`config.mk`:
```
export PLATFORM = ihp-sg13g2
export DESIGN_NAME = uart_tx_arbiter
export DESIGN_NICKNAME = d
export VERILOG_FILES = /design/src/rtl/uart_tx_arbiter.sv
export SDC_FILE = /design/constraint.sdc
export NUM_CORES = 1
export LEC_CHECK = 0
export BUFFER_PORTS_ARGS = -buffer_cell sg13g2_buf_4
export CAP_MARGIN = 15
export CORE_AREA = 25 25 88 91
export CTS_CLUSTER_DIAMETER = 30
export CTS_CLUSTER_SIZE = 7
export DETAILED_ROUTE_END_ITERATION = 10
export DIE_AREA = 0 0 113 116
export PLACE_DENSITY_LB_ADDON = 0.1
export SLEW_MARGIN = 20
export SYNTH_ARGS = -nofsm -noshare
export SYNTH_HDL_FRONTEND = slang
export SYNTH_SLANG_ARGS = --single-unit
export TNS_END_PERCENT = 100
```
`constraint.sdc`:
```
create_clock -name clk -period 1.4 [get_ports clk]
set_input_delay 0.14 -clock clk [delete_from_list [all_inputs] [get_ports clk]]
set_output_delay 0.14 -clock clk [all_outputs]
set_load 0.05 [all_outputs]
```
`src/rtl/uart_tx_arbiter.sv`:
```
// Packet-locked round-robin arbiter sharing one UART transmit byte path among N_REQ requesters.
// Define UART_ARB_TIMEOUT_EN to build the idle-lock watchdog (forced release after TIMEOUT stalled cycles).
module uart_tx_arbiter #(
   parameter int N_REQ   = 4,
   parameter int DATA_W  = 8,
   parameter int TIMEOUT = 1024
) (
   input  logic                     clk,
   input  logic                     rst_n,
   input  logic [N_REQ-1:0]         req_valid,
   input  logic [N_REQ*DATA_W-1:0]  req_data,
   input  logic [N_REQ-1:0]         req_last,
   output logic [N_REQ-1:0]         req_ready,
   output logic                     tx_valid,
   output logic [DATA_W-1:0]        tx_data,
   input  logic                     tx_ready,
   output logic [$clog2(N_REQ)-1:0] grant_id,
   output logic                     busy,
   output logic                     timeout_pulse
);
   localparam int GW = $clog2(N_REQ);
   localparam logic [GW:0] N_LIM = (GW+1)'(N_REQ);

   if (N_REQ < 2 || N_REQ > 16 || TIMEOUT < 2) begin : g_bad_params
      $error("uart_tx_arbiter: N_REQ must be 2..16 and TIMEOUT >= 2");
   end

   typedef enum logic {IDLE, LOCK} state_t;

   state_t          state_q, state_d;
   logic [GW-1:0]   rr_ptr_q, rr_ptr_d;
   logic [GW-1:0]   grant_q, grant_d;
   logic            busy_q, busy_d;

   logic [DATA_W-1:0] req_bytes [N_REQ];
   logic [N_REQ-1:0]  rot;
   logic [GW-1:0]     off;
   logic [GW:0]       pick_sum;
   logic [GW-1:0]     pick;
   logic              any_req;
   logic [GW:0]       grant_inc;
   logic [GW-1:0]     rr_wrap;
   logic              owner_valid;
   logic              owner_last;
   logic              xfer;
   logic              release_last;
   logic              release_wd;
   logic              wd_expired;

   for (genvar gi = 0; gi < N_REQ; gi++) begin : g_req
      assign req_bytes[gi] = req_data[gi*DATA_W +: DATA_W];
      assign req_ready[gi] = (state_q == LOCK) && (grant_q == GW'(gi)) && tx_ready;
   end

   assign owner_valid = req_valid[grant_q];
   assign owner_last  = req_last[grant_q];
   assign tx_valid    = (state_q == LOCK) && owner_valid;
   assign tx_data     = (state_q == LOCK) ? req_bytes[grant_q] : '0;
   assign xfer        = tx_valid && tx_ready;

   // Rotate requests so bit 0 is the rr_ptr slot; the lowest set bit is the winner's offset.
   assign rot     = N_REQ'({req_valid, req_valid} >> rr_ptr_q);
   assign any_req = |req_valid;

   always_comb begin
      off = '0;
      for (int k = N_REQ - 1; k >= 0; k--) begin
         if (rot[k]) off = GW'(k);
      end
   end

   assign pick_sum  = {1'b0, rr_ptr_q} + {1'b0, off};
   assign pick      = (pick_sum >= N_LIM) ? GW'(pick_sum - N_LIM) : pick_sum[GW-1:0];
   assign grant_inc = {1'b0, grant_q} + (GW+1)'(1);
   assign rr_wrap   = (grant_inc == N_LIM) ? '0 : grant_inc[GW-1:0];

   assign release_last = (state_q == LOCK) && xfer && owner_last;
   assign release_wd   = wd_expired && !release_last;

   always_comb begin
      state_d  = state_q;
      rr_ptr_d = rr_ptr_q;
      grant_d  = grant_q;
      busy_d   = busy_q;
      case (state_q)
         IDLE: begin
            if (any_req) begin
               state_d = LOCK;
               grant_d = pick;
               busy_d  = 1'b1;
            end
         end
         LOCK: begin
            if (release_last || release_wd) begin
               state_d  = IDLE;
               busy_d   = 1'b0;
               rr_ptr_d = rr_wrap;
            end
         end
         default: begin
            state_d = IDLE;
            busy_d  = 1'b0;
         end
      endcase
   end

   always_ff @(posedge clk or negedge rst_n) begin
      if (!rst_n) begin
         state_q  <= IDLE;
         rr_ptr_q <= '0;
         grant_q  <= '0;
         busy_q   <= 1'b0;
      end else begin
         state_q  <= state_d;
         rr_ptr_q <= rr_ptr_d;
         grant_q  <= grant_d;
         busy_q   <= busy_d;
      end
   end

`ifdef UART_ARB_TIMEOUT_EN
   localparam int WD_W = $clog2(TIMEOUT + 1);
   localparam logic [WD_W-1:0] WD_MAX = WD_W'(TIMEOUT);

   logic [WD_W-1:0] wd_q, wd_d;
   logic            pulse_q;

   // Counter sits at WD_MAX for one cycle; the edge after that forces the release.
   assign wd_expired = (state_q == LOCK) && (wd_q == WD_MAX);

   always_comb begin
      wd_d = wd_q;
      if (state_q != LOCK || xfer) begin
         wd_d = '0;
      end else if (!owner_valid && !wd_expired) begin
         wd_d = wd_q + WD_W'(1);
      end
   end

   always_ff @(posedge clk or negedge rst_n) begin
      if (!rst_n) begin
         wd_q    <= '0;
         pulse_q <= 1'b0;
      end else begin
         wd_q    <= wd_d;
         pulse_q <= release_wd;
      end
   end

   assign timeout_pulse = pulse_q;
`else
   assign wd_expired    = 1'b0;
   assign timeout_pulse = 1'b0;
`endif

   assign grant_id = grant_q;
   assign busy     = busy_q;

endmodule

```
# Word-level counts from Yosys, hierarchy flattened
# Index checks and enable logic that the tools add are counted.
dict set report classes {
  addsub 3
  magnitude_cmp 3
  eq_ne 6
  n_shift 1
  mux 20
  n_bitwise 2
  reduce_logical 17
}
# operator count
set op_table {}
lappend op_table {{two-way mux 8 bit} 3}
lappend op_table {{binary-select mux 8 bit (select 2 bit)} 1}
lappend op_table {{logical AND 1 bit} 12}
lappend op_table {{two-way mux 2 bit} 6}
lappend op_table {{>> shifter 8 x 2 -> 4 bit} 1}
lappend op_table {{greater-or-equal comparator 3 bit, second input constant} 2}
lappend op_table {{two-way mux 1 bit} 6}
lappend op_table {{AND reduction 2 bit} 3}
lappend op_table {{binary-select mux 1 bit (select 2 bit)} 2}
lappend op_table {{equality test 2 bit, second input constant} 2}
lappend op_table {{one-hot mux 1 bit (2 select lines)} 2}
lappend op_table {{OR reduction 4 bit} 1}
lappend op_table {{adder 2 x 1 -> 3 bit, second input constant} 1}
lappend op_table {{adder 2 x 2 -> 3 bit} 1}
lappend op_table {{equality test 3 bit, second input constant} 1}
lappend op_table {{< comparator 2 x 3 -> 1 bit, second input constant} 1}
lappend op_table {{NOT 2 -> 3 bit} 1}
lappend op_table {{equality test 2 x 1 -> 1 bit, second input constant} 1}
lappend op_table {{logical NOT 2 bit} 1}
lappend op_table {{!= test 2 x 1 -> 1 bit, second input constant} 1}
lappend op_table {{!= test 2 bit, second input constant} 1}
lappend op_table {{subtractor 2 x 1 -> 2 bit, second input constant} 1}
lappend op_table {{NOT 1 bit} 1}
dict set report totals {
  reg_bits 6
  in_bits 43
  wordCells 56
}

# Logic depth before layout (Yosys ltp)
# Gate-level depths: netlist of the first run.
dict set report logic_depth {
  word_depth 8
  ltp_mapped 6
  mapped_depth_nobuf 5
}

# Worst setup path before layout of the first run
# OpenSTA, ideal clock, no wires.
dict set report synth_path {
  path_type {reg-to-output}
  start {reg grant_q[0] (netlist: grant_id[0])}
  end {out req_ready[1]}
  arrival_time_ps 1244
  required_time_ps 1260
  slack_ps 16
  path_stages_with_launch 5
  path_cell_list {dfrbpq_1 -> buf_16 -> buf_1 -> inv_1 -> nor3_1}
}
dict set report synth_via {
  elab_chain_cells 3
}
# item line_no
set synth_rtl {}
lappend synth_rtl {{start: declaration} 32} ;# logic [GW-1:0] grant_q, grant_d;
lappend synth_rtl {{start signal: assignment} 116} ;# grant_q <= grant_d;
lappend synth_rtl {{equality test 2 x 1 -> 1 bit} 52} ;# assign req_ready[gi] = (state_q == LOCK) && (grant_q == GW'(gi)) && tx_ready;
lappend synth_rtl {{logical AND 1 bit (2 in a row)} 52}
lappend synth_rtl {{end: declaration} 13} ;# output logic [N_REQ-1:0] req_ready,
# Every way passes these cells.

# Worst setup path after layout of the first run
dict set report layout_path {
  start {reg grant_q[1] (netlist: grant_id[1])}
  end {out tx_data[1]}
}
dict set report layout_via {
  elab_chain_cells 5
}
# item line_no
set layout_rtl {}
lappend layout_rtl {{NOT 2 -> 3 bit (not written as such)} 58} ;# assign tx_data = (state_q == LOCK) ? req_bytes[grant_q] : '0;
lappend layout_rtl {{binary-select mux 8 bit (select 2 bit)} 58}
lappend layout_rtl {{two-way mux 8 bit (not written as such) (2 in a row)} 58}
lappend layout_rtl {{two-way mux 8 bit} 58}
lappend layout_rtl {{end: declaration} 15} ;# output logic [DATA_W-1:0] tx_data,
# Every way passes these cells. The select of a mux whose other input is x is not followed.

==> flow_metrics.py, run 1 <==
metrics = {
    "status": {
        "status": "finished clean",
    },
    "die": {
        "rows": 17,
        "fp.dieArea_um2": 13100,
        "start_util_pct": 29.7,
        "core_area_um2": 4010,
        "fp.dieW_um": 113,
        "ios": 60,
        "die_height_um": 116,
        "num_tap_cells": 0,
    },
    "power_and_ir_drop": {
        "power_density_nw_per_um2": 924,
        "leakagePower_nw": 141,
        "total_power_mw": 1.86,
        "ir_worst_vdd_v": 0.00782,
    },
    "drt": {
        "vias_per_cell": 5.52,
        "routedWlPerCell_um": 31.6,
        "firstDrtPassIters": 4,
        "wirelength_um": 4070,
        "vias": 712,
        "drt-initial-drc-count": 26,
        "dr_wl_metal3_um": 1720,
        "drt-metal2-wl_um": 2290,
        "wl_metal4_um": 66,
        "ant_nets": 0,
        "drc": 0,
        "top_layer": "Metal4",
    },
    "synth": {
        "yosys.area.top_type": "mux4_1",
        "ys.flop_type": "dfrbpq_1",
        "yosysTopAreaCellShare_pct": 32.0,
        "synth_comb_area_leader": "multiplexers",
        "synth-seq-cells": 6,
        "synthTopCellsByArea": "mux4_1, dfrbpq_1, and2_1",
        "syn_inst": 69,
        "netlist_area_um2": 1190,
        "yosys.area_share.simple_pct": 24.2,
        "synthMuxAreaShare_pct": 33.5,
        "syn_area_per_cell_um2": 17.3,
        "synth_compound_area_share_pct": 7.30,
        "synth_xor_area_share_pct": 1.22,
        "ys_types": 24,
        "ys_seq_area_share_pct": 24.7,
        "synth_common_cells": "and2_1, mux4_1, dfrbpq_1, nor2_1, o21ai_1",
        "synth.net_count": 112,
        "yosysWarningCount": 1,
    },
    "timing": {
        "maxSlewHeadroom_pct": 91.9,
        "fin_ws_ns": 0.114,
        "hold_viol_final": 0,
        "drv_fanout": 0,
        "skew_ns": 0.00213,
        "tightestPinTransition_ns": 0.204,
        "report.final.slew_viol_count": 0,
        "setup_violations": 0,
        "max_freq_mhz": 778,
        "min_period_ns": 1.29,
        "rsz0062_at_grt": "false",
        "finalSetupTns_ns": 0,
        "finalCritPeriodShare_pct": 91.8,
        "timing.hold.ws_ns": 0.203,
    },
    "layout": {
        "num_antenna_cells": 0,
        "layout-drive-gt1-share_pct": 48.8,
        "finish.utilization_pct": 50.1,
        "multiInputGateArea_um2": 789,
        "final_cells": 129,
        "syn_to_final_growth_pct": 68.5,
        "regArea_um2": 294,
        "finish.instance_area_um2": 2010,
        "fill_cells": 239,
        "final_nets": 174,
    },
    "setup_path": {
        "r2r_slack_ns": 0.33,
        "arrival_ns": 1.15,
        "crit_type": "reg2out",
        "crit_path_top_delay_cell": "dfrbpq_1",
        "worstPathMaxFanout": 8,
        "startpoint": "grant_id[1]",
        "cp-end-kind": "primary output",
        "path_cells": "buf_1 > mux4_1 > and2_1 > buf_4",
        "timing.rr.end": "busy",
        "start_kind": "register",
        "critPathMaxStageDelay_ns": 0.29,
        "r2r-start": "grant_id[0]",
        "reg2regPathDepth": 4,
        "required_ns": 1.26,
    },
    "global_route": {
        "grt_pass1_wl_um": 5930,
        "grt_overflow": 0,
        "grt_pass1_vias": 741,
        "grt_max_degree": 9,
        "antenna_found_initial": 0,
        "track_usage_pct": 4.34,
    },
    "cts": {
        "cts-root-buf": "buf_2",
        "postCtsSetupBuffers": 0,
        "clockBufferDepth": 2,
        "cts_buffers": 3,
        "clkTransAtPathRegs_ns": 0.04,
        "hold_buffers": 0,
        "cts-htree-levels": 1,
        "cts_tree": "done",
        "cts_sinks": 6,
        "ctsResizeCount": 0,
        "clock_latency_ns": 0.14,
    },
    "place": {
        "place_ws_ns": 0.255,
        "gp_congestion": 0.541,
        "dp_cells": 126,
        "port_buffers": 58,
        "hpwl_um": 3700,
        "placed_cell_area_um2": 1980,
    },
    "hold_path": {
        "worstHoldPathType": "in2async",
    },
    "run": {
        "drv_cap": 0,
    },
}
cell families (layout without fill, tap and decap cells):
kind of cell	after synthesis	count (layout)
AOI/OAI and AO/OA	9	9
xor gates and xnor gates	1	1
muxes	11	11
and+or+nand+nor	33	33
DFF	6	6
buffers and inverters	8	68
other	1	1
flip-flops by register name, indices dropped and copies added (netlist names):
signal,flops
grant_id,2
busy,1
state_q,1
rr_ptr_q,2
final cells by class:
cell class / count / area share [%]
clock buffer: 3 / 1.36
sequential: 6 / 14.6
inverter: 2 / 0.542
tie: 1 / 0.361
timing repair buffer: 63 / 43.8
multi-input combinational: 54 / 39.3
metal layers:
layer | vias to the layer above | track usage (%)
Metal1 | 382 | -
Metal2 | 309 | 11.4
Metal3 | 21 | 6.44
Metal4 | 0 | 0
Metal5 | - | 0
layout by cell type, fill, tap and decap left out, drive strengths merged:
cell type and n:
a21o 1, a21oi 2, a22oi 1, and2 11, buf 66, dfrbpq 6
inv 2, mux2 1, mux4 10, nand2 4, nand2b 3, nand3 2
nand3b 1, nor2 6, nor2b 2, nor3 3, nor4 1, o21ai 5
tielo 1, xnor2 1
worst max-delay path by stage:
stage | end | slack, ns | cells after the start
final | tx_data[1] | 0.11 | 4
after global routing | tx_data[1] | 0.003 | 4
after CTS | tx_data[1] | 0.09 | 4
after detailed placement | tx_data[1] | 0.26 | 4
after global placement | tx_data[1] | 0.28 | 4
after floorplan | req_ready[1] | 0.02 | 4
critical path, delay by kind of cell (launching register included):
kind	cells	cell delay, ns
buf+inv	2	0.34
flops	1	0.29
mux	1	0.28
simple gates	1	0.08
where the power goes:
part / switching [mW] / internal, mW
registers: 0.0768 / 0.338
clock network: 0.0373 / 0.0420
logic: 0.688 / 0.674
total: 0.802 / 1.05
No activity file was read; power rests on OpenSTA's default activity.
==> run 2: changes to the inputs <==
--- a/config.mk
+++ b/config.mk
@@ -13,6 +13,7 @@
 export DETAILED_ROUTE_END_ITERATION = 10
 export DIE_AREA = 0 0 113 116
 export PLACE_DENSITY_LB_ADDON = 0.1
+export SETUP_SLACK_MARGIN = 0.2
 export SLEW_MARGIN = 20
 export SYNTH_ARGS = -nofsm -noshare
 export SYNTH_HDL_FRONTEND = slang
==> run 2 against run 1 <==
  * Combinational power is essentially flat
  * Critical path type unchanged
  * Die area is the same
  * Largest cell class unchanged
  * Setup slack gained 0.16 ns
  * Via count shrank 6.3%
  * Largest power group unchanged
  * Non-clock buffer count grew 1
  * Critical endpoint is now tx_data[2]
  * First-iteration DRC count grew 58%
  * Cell area grew 1.6%
  * Maximum frequency grew 15%
  * Flip-flop and latch count is the same
  * Clock power grew 12%
==> flow_metrics.py, run 2 (synthesized netlist as in run 1, its figures left out) <==
metrics = {
    "setup_path": {
        "crit_path_top_delay_cell": "mux4_1",
        "start_kind": "register",
        "timing.rr.end": "busy",
        "cp-end-kind": "primary output",
        "critPathMaxStageDelay_ns": 0.25,
        "required_ns": 1.26,
        "worstPathMaxFanout": 8,
        "path_cells": "buf_2 > mux4_1 > and2_1 > buf_4",
        "r2r-start": "grant_id[0]",
        "cp-endpoint": "tx_data[2]",
        "r2r_slack_ns": 0.31,
        "startpoint": "grant_id[1]",
        "reg2regPathDepth": 4,
        "crit_type": "reg2out",
        "arrival_ns": 0.98,
    },
    "cts": {
        "cts-htree-levels": 1,
        "cts-root-buf": "buf_2",
        "cts_tree": "done",
        "cts_buffers": 3,
        "hold_buffers": 0,
        "cts_sinks": 6,
        "clockBufferDepth": 2,
        "clkTransAtPathRegs_ns": 0.04,
        "clock_latency_ns": 0.14,
    },
    "place": {
        "gp_congestion": 0.541,
        "port_buffers": 58,
        "hpwl_um": 3790,
    },
    "timing": {
        "max_freq_mhz": 892,
        "maxSlewHeadroom_pct": 91.2,
        "drv_fanout": 0,
        "finalCritPeriodShare_pct": 80.1,
        "tightestPinTransition_ns": 0.220,
        "report.final.slew_viol_count": 0,
        "finalSetupTns_ns": 0,
        "rsz0062_at_grt": "false",
        "timing.hold.ws_ns": 0.196,
        "skew_ns": 0.000309,
        "setup_violations": 0,
        "hold_viol_final": 0,
        "min_period_ns": 1.12,
    },
    "power_and_ir_drop": {
        "switching_share_pct": 42.9,
        "p_seq_share_pct": 22.3,
        "p_int_mw": 1.08,
        "comb_power_share_pct": 72.9,
        "ir_worst_vdd_v": 0.00834,
        "power_density_nw_per_um2": 925,
        "p_sw_uw": 810,
        "p_clk_share_pct": 4.7,
        "leakagePower_nw": 138,
    },
    "layout": {
        "regArea_um2": 298,
        "multiInputGateArea_um2": 797,
        "syn_to_final_growth_pct": 71.2,
        "layout-drive-gt1-share_pct": 51.1,
        "layout_commonest_cell": "buf_4",
        "layout_common_cells": "buf_4, mux4_1, and2_1, nor2_1",
        "final_nets": 175,
        "fill_cells": 257,
        "num_antenna_cells": 0,
    },
    "global_route": {
        "grt_pass1_vias": 756,
        "track_usage_pct": 4.41,
        "grt_max_degree": 9,
        "antenna_found_initial": 0,
        "grt_overflow": 0,
        "grt_pass1_wl_um": 5920,
    },
    "drt": {
        "drc": 0,
        "vias_per_cell": 5.09,
        "drt-initial-drc-count": 41,
        "firstDrtPassIters": 4,
        "vias": 667,
        "wirelength_um": 4160,
        "ant_nets": 0,
        "routedWlPerCell_um": 31.7,
    },
    "status": {
        "status": "finished clean",
    },
    "die": {
        "die_height_um": 116,
        "num_tap_cells": 0,
        "rows": 17,
        "core_area_um2": 4010,
        "start_util_pct": 29.7,
        "ios": 60,
        "fp.dieArea_um2": 13100,
        "fp.dieW_um": 113,
    },
    "hold_path": {
        "worstHoldPathType": "in2async",
    },
    "run": {
        "drv_cap": 0,
    },
}
run 2: cell types whose count changed in the layout (fill, tap and decap cells not counted):
cell      before  now
dfrbpq_1       6    4
dfrbpq_2       0    2
buf_1          4    5
buf_4         58   59
nor3_1         3    2
nor3_2         0    1
run 2: routing by layer:
metal   wire length [um]  vias to the layer above  track usage [%]
Metal1                 -                      387                -
Metal2              2640                      274             12.6
Metal3              1510                        6             5.74
Metal4                 7                        0                0
Metal5                 0                        -                0
run 2: stage by stage:
| step | utilization (%) | area (um^2) | setup slack, ns | std cells | power (mW) |
|---|---|---|---|---|---|
| floorplan | - | 1200 | 0.204 | 69 | 1.42 |
| finish | 50.9 | 2040 | 0.279 | 131 | 1.89 |
| global route | 50.9 | 2040 | 0.204 | 131 | 1.99 |
| global placement | 49.9 | 2000 | 0.337 | 127 | 1.80 |
| detailed placement | 49.9 | 2000 | 0.302 | 127 | 1.81 |
| CTS | 50.8 | 2040 | 0.228 | 131 | 1.91 |
run 2: repair_timing:
item | 4_1_cts | 5_1_grt
setup buffers | 0 | 0
gates resized for setup | 0 | 1
endpoints found under the setup margin | 0 | 5
run 2: critical path: cells and delay by family, from the launching register on:
kind                   cells  cell delay (ns)
AND/OR/NAND/NOR            1             0.08
flip-flops                 1             0.24
multiplexers               1             0.25
buffers and inverters      2             0.26
run 2: worst min-delay path by stage:
| stage | from | endpoint | slack (ns) | cells after the start |
|---|---|---|---|---|
| 2_1_floorplan | rst_n | busy | 0.24 | 0 |
| 3_3_place_gp | busy | busy | 0.30 | 1 |
| 3_5_place_dp | busy | busy | 0.31 | 1 |
| 4_1_cts | rst_n | busy | 0.19 | 1 |
| 5_1_grt | rst_n | busy | 0.18 | 1 |
| 6_report | rst_n | busy | 0.20 | 1 |
run 2: final cells by class:
cell class,count,area share [%]
Inverter,2,0.533
Sequential cell,6,14.6
Tie cell,1,0.356
Clock buffer,4,1.69
Timing Repair Buffer,64,43.8
Multi-Input combinational cell,54,39.0
run 2: power groups by stage:
| stage | clock network [mW] | logic [mW] | registers [mW] |
|---|---|---|---|
| 6_report | 0.0891 | 1.38 | 0.422 |
| 5_1_grt | 0.101 | 1.46 | 0.436 |
| 4_1_cts | 0.0917 | 1.39 | 0.425 |
| 3_5_place_dp | 0 | 1.39 | 0.427 |
| 3_3_place_gp | 0 | 1.38 | 0.420 |
| 2_1_floorplan | 0 | 0.967 | 0.453 |
==> run 3: changes to the inputs <==
==> constraint.sdc (replaced) <==
create_clock -name clk -period 0.9 [get_ports clk]
set_input_delay 0.09 -clock clk [delete_from_list [all_inputs] [get_ports clk]]
set_output_delay 0.09 -clock clk [all_outputs]
set_load 0.05 [all_outputs]
==> run 3 against run 2 <==
  * The flow now finishes with violations (setup timing)
  * Routed wire length is 4.9% higher
  * Die area stayed put
  * Via count is 8.7% higher
  * Largest power group unchanged
==> flow_metrics.py, run 3 (synthesized netlist as in run 1, its figures left out) <==
metrics = {
    "status": {
        "status": "complete, but fails checks",
        "violations": "setup timing",
    },
    "layout": {
        "layout_common_cells": "buf_4, buf_8, mux4_1, buf_2",
        "final_nets": 184,
        "layout-drive-gt1-share_pct": 62.1,
        "num_antenna_cells": 0,
        "fill_cells": 211,
        "finish.instance_area_um2": 2440,
        "layout_commonest_cell": "buf_4",
        "syn_to_final_growth_pct": 105,
    },
    "die": {
        "num_tap_cells": 0,
        "rows": 17,
        "start_util_pct": 29.7,
        "fp.dieArea_um2": 13100,
        "die_height_um": 116,
        "core_area_um2": 4010,
        "fp.dieW_um": 113,
        "ios": 60,
    },
    "timing": {
        "hold_viol_final": 0,
        "skew_ns": 0.000686,
        "maxSlewHeadroom_pct": 91.5,
        "finalCritPeriodShare_pct": 108,
        "min_period_ns": 0.968,
        "setup_violations": 16,
        "drv_fanout": 0,
        "rsz0062_at_grt": "true",
        "timing.hold.ws_ns": 0.148,
        "tightestPinTransition_ns": 0.212,
        "fin_ws_ns": -0.0680,
        "report.final.slew_viol_count": 0,
        "max_freq_mhz": 1030,
    },
    "setup_path": {
        "path_cells": "buf_2 > mux4_1 > and2_2 > nand3_1 > buf_2 > a21o_1",
        "cpLargestDelayFamily": "flip-flops",
        "path_buf_inv": 2,
        "crit_path_top_delay_cell": "dfrbpq_2",
        "worst_path_most_repeated_cell": "buf_2",
        "crit_type": "reg2reg",
        "required_ns": 0.93,
        "reg2regPathDepth": 6,
        "start_kind": "register",
        "critPathMaxStageDelay_ns": 0.22,
        "cp-end-kind": "register",
        "arrival_ns": 1.00,
        "worstPathMaxFanout": 6,
        "worstSetupPathDepth": 6,
    },
    "drt": {
        "ant_nets": 0,
        "routedWlPerCell_um": 31.1,
        "vias": 725,
        "drt-initial-drc-count": 73,
        "wirelength_um": 4360,
        "drc": 0,
        "firstDrtPassIters": 3,
        "vias_per_cell": 5.18,
    },
    "global_route": {
        "track_usage_pct": 4.63,
        "grt_max_degree": 9,
        "grt_overflow": 0,
        "grt_pass1_vias": 793,
        "grt_pass1_wl_um": 6330,
        "antenna_found_initial": 0,
    },
    "place": {
        "gp_congestion": 0.544,
        "port_buffers": 58,
        "hpwl_um": 3710,
        "placed_cell_area_um2": 2080,
    },
    "cts": {
        "cts_buffers": 3,
        "cts-root-buf": "buf_2",
        "clockBufferDepth": 2,
        "cts_sinks": 6,
        "clock_latency_ns": 0.15,
        "cts_tree": "done",
        "cts-htree-levels": 1,
        "clkTransAtPathRegs_ns": 0.04,
    },
    "run": {
        "drv_cap": 0,
    },
    "power_and_ir_drop": {
        "leakagePower_nw": 127,
        "ir_worst_vdd_v": 0.00777,
        "power_density_nw_per_um2": 1560,
        "total_power_mw": 3.80,
    },
    "hold_path": {
        "worstHoldPathType": "in2async",
    },
}
==> run 3: cell count changes in the layout (fill, tap and decap cells not counted), moves of 2 or more <==
cell      delta
and2_2       +4
nor2_1       -2
dfrbpq_1     -3
buf_4       -13
buf_2        +3
nor2_2       +2
and2_1       -4
buf_16       +4
buf_8       +14
dfrbpq_2     +3
==> run 3: stage by stage <==
| step | setup TNS, ns | cells | utilization (%) | setup slack (ns) |
|---|---|---|---|---|
| 2_1_floorplan | -1.69 | 69 | - | -0.266 |
| 3_3_place_gp | 0 | 130 | 51.8 | 0.0286 |
| 3_5_place_dp | 0 | 130 | 51.8 | 0.0102 |
| 4_1_cts | -0.815 | 140 | 59.1 | -0.0701 |
| 5_1_grt | -1.72 | 140 | 60.9 | -0.122 |
| 6_report | -0.757 | 140 | 60.9 | -0.0680 |
==> run 3: report_power, final <==
| group | switching, mW | internal, mW |
|---|---|---|
| combinational | 1.27 | 1.74 |
| sequential | 0.105 | 0.545 |
| clock | 0.0674 | 0.0780 |
==> run 3: repair_timing <==
item	in CTS	in global routing
gates resized for setup	22	11
pin swaps	3	4
setup buffers	6	0
setup endpoints to repair	20	21
hold buffers	0	0
==> run 3: worst paths after layout <==
kind / startpoint / to / slack [ns]
hold reg to reg: rr_ptr_q[0] / rr_ptr_q[0] / 0.32
setup / recovery: grant_id[1] / busy / -0.07
hold / removal: rst_n / state_q / 0.15
setup reg to reg: grant_id[1] / busy / -0.07
max in group asynchronous: rst_n / busy / 0.73
min in group clk: req_valid[1] / grant_id[1] / 0.17
==> run 3: layout make-up <==
cell class,instances,area [um^2],share of cell area (%)
repair buffers,73,1250,51.3
multi-input cells,54,822,33.7
flip-flops and latches,6,303,12.4
clock buffers,4,34.5,1.41
inverters,2,23.6,0.966
tie cells,1,7.26,0.297
==> run 3: routing by layer <==
metal | share of wire (%) | GRT usage [%] | routed length (um) | up-vias
Metal5 | 0 | 0 | 0 | -
Metal4 | 0.23 | 0 | 10 | 0
Metal3 | 38 | 6.19 | 1660 | 4
Metal2 | 62 | 13.0 | 2690 | 317
Metal1 | - | - | - | 404
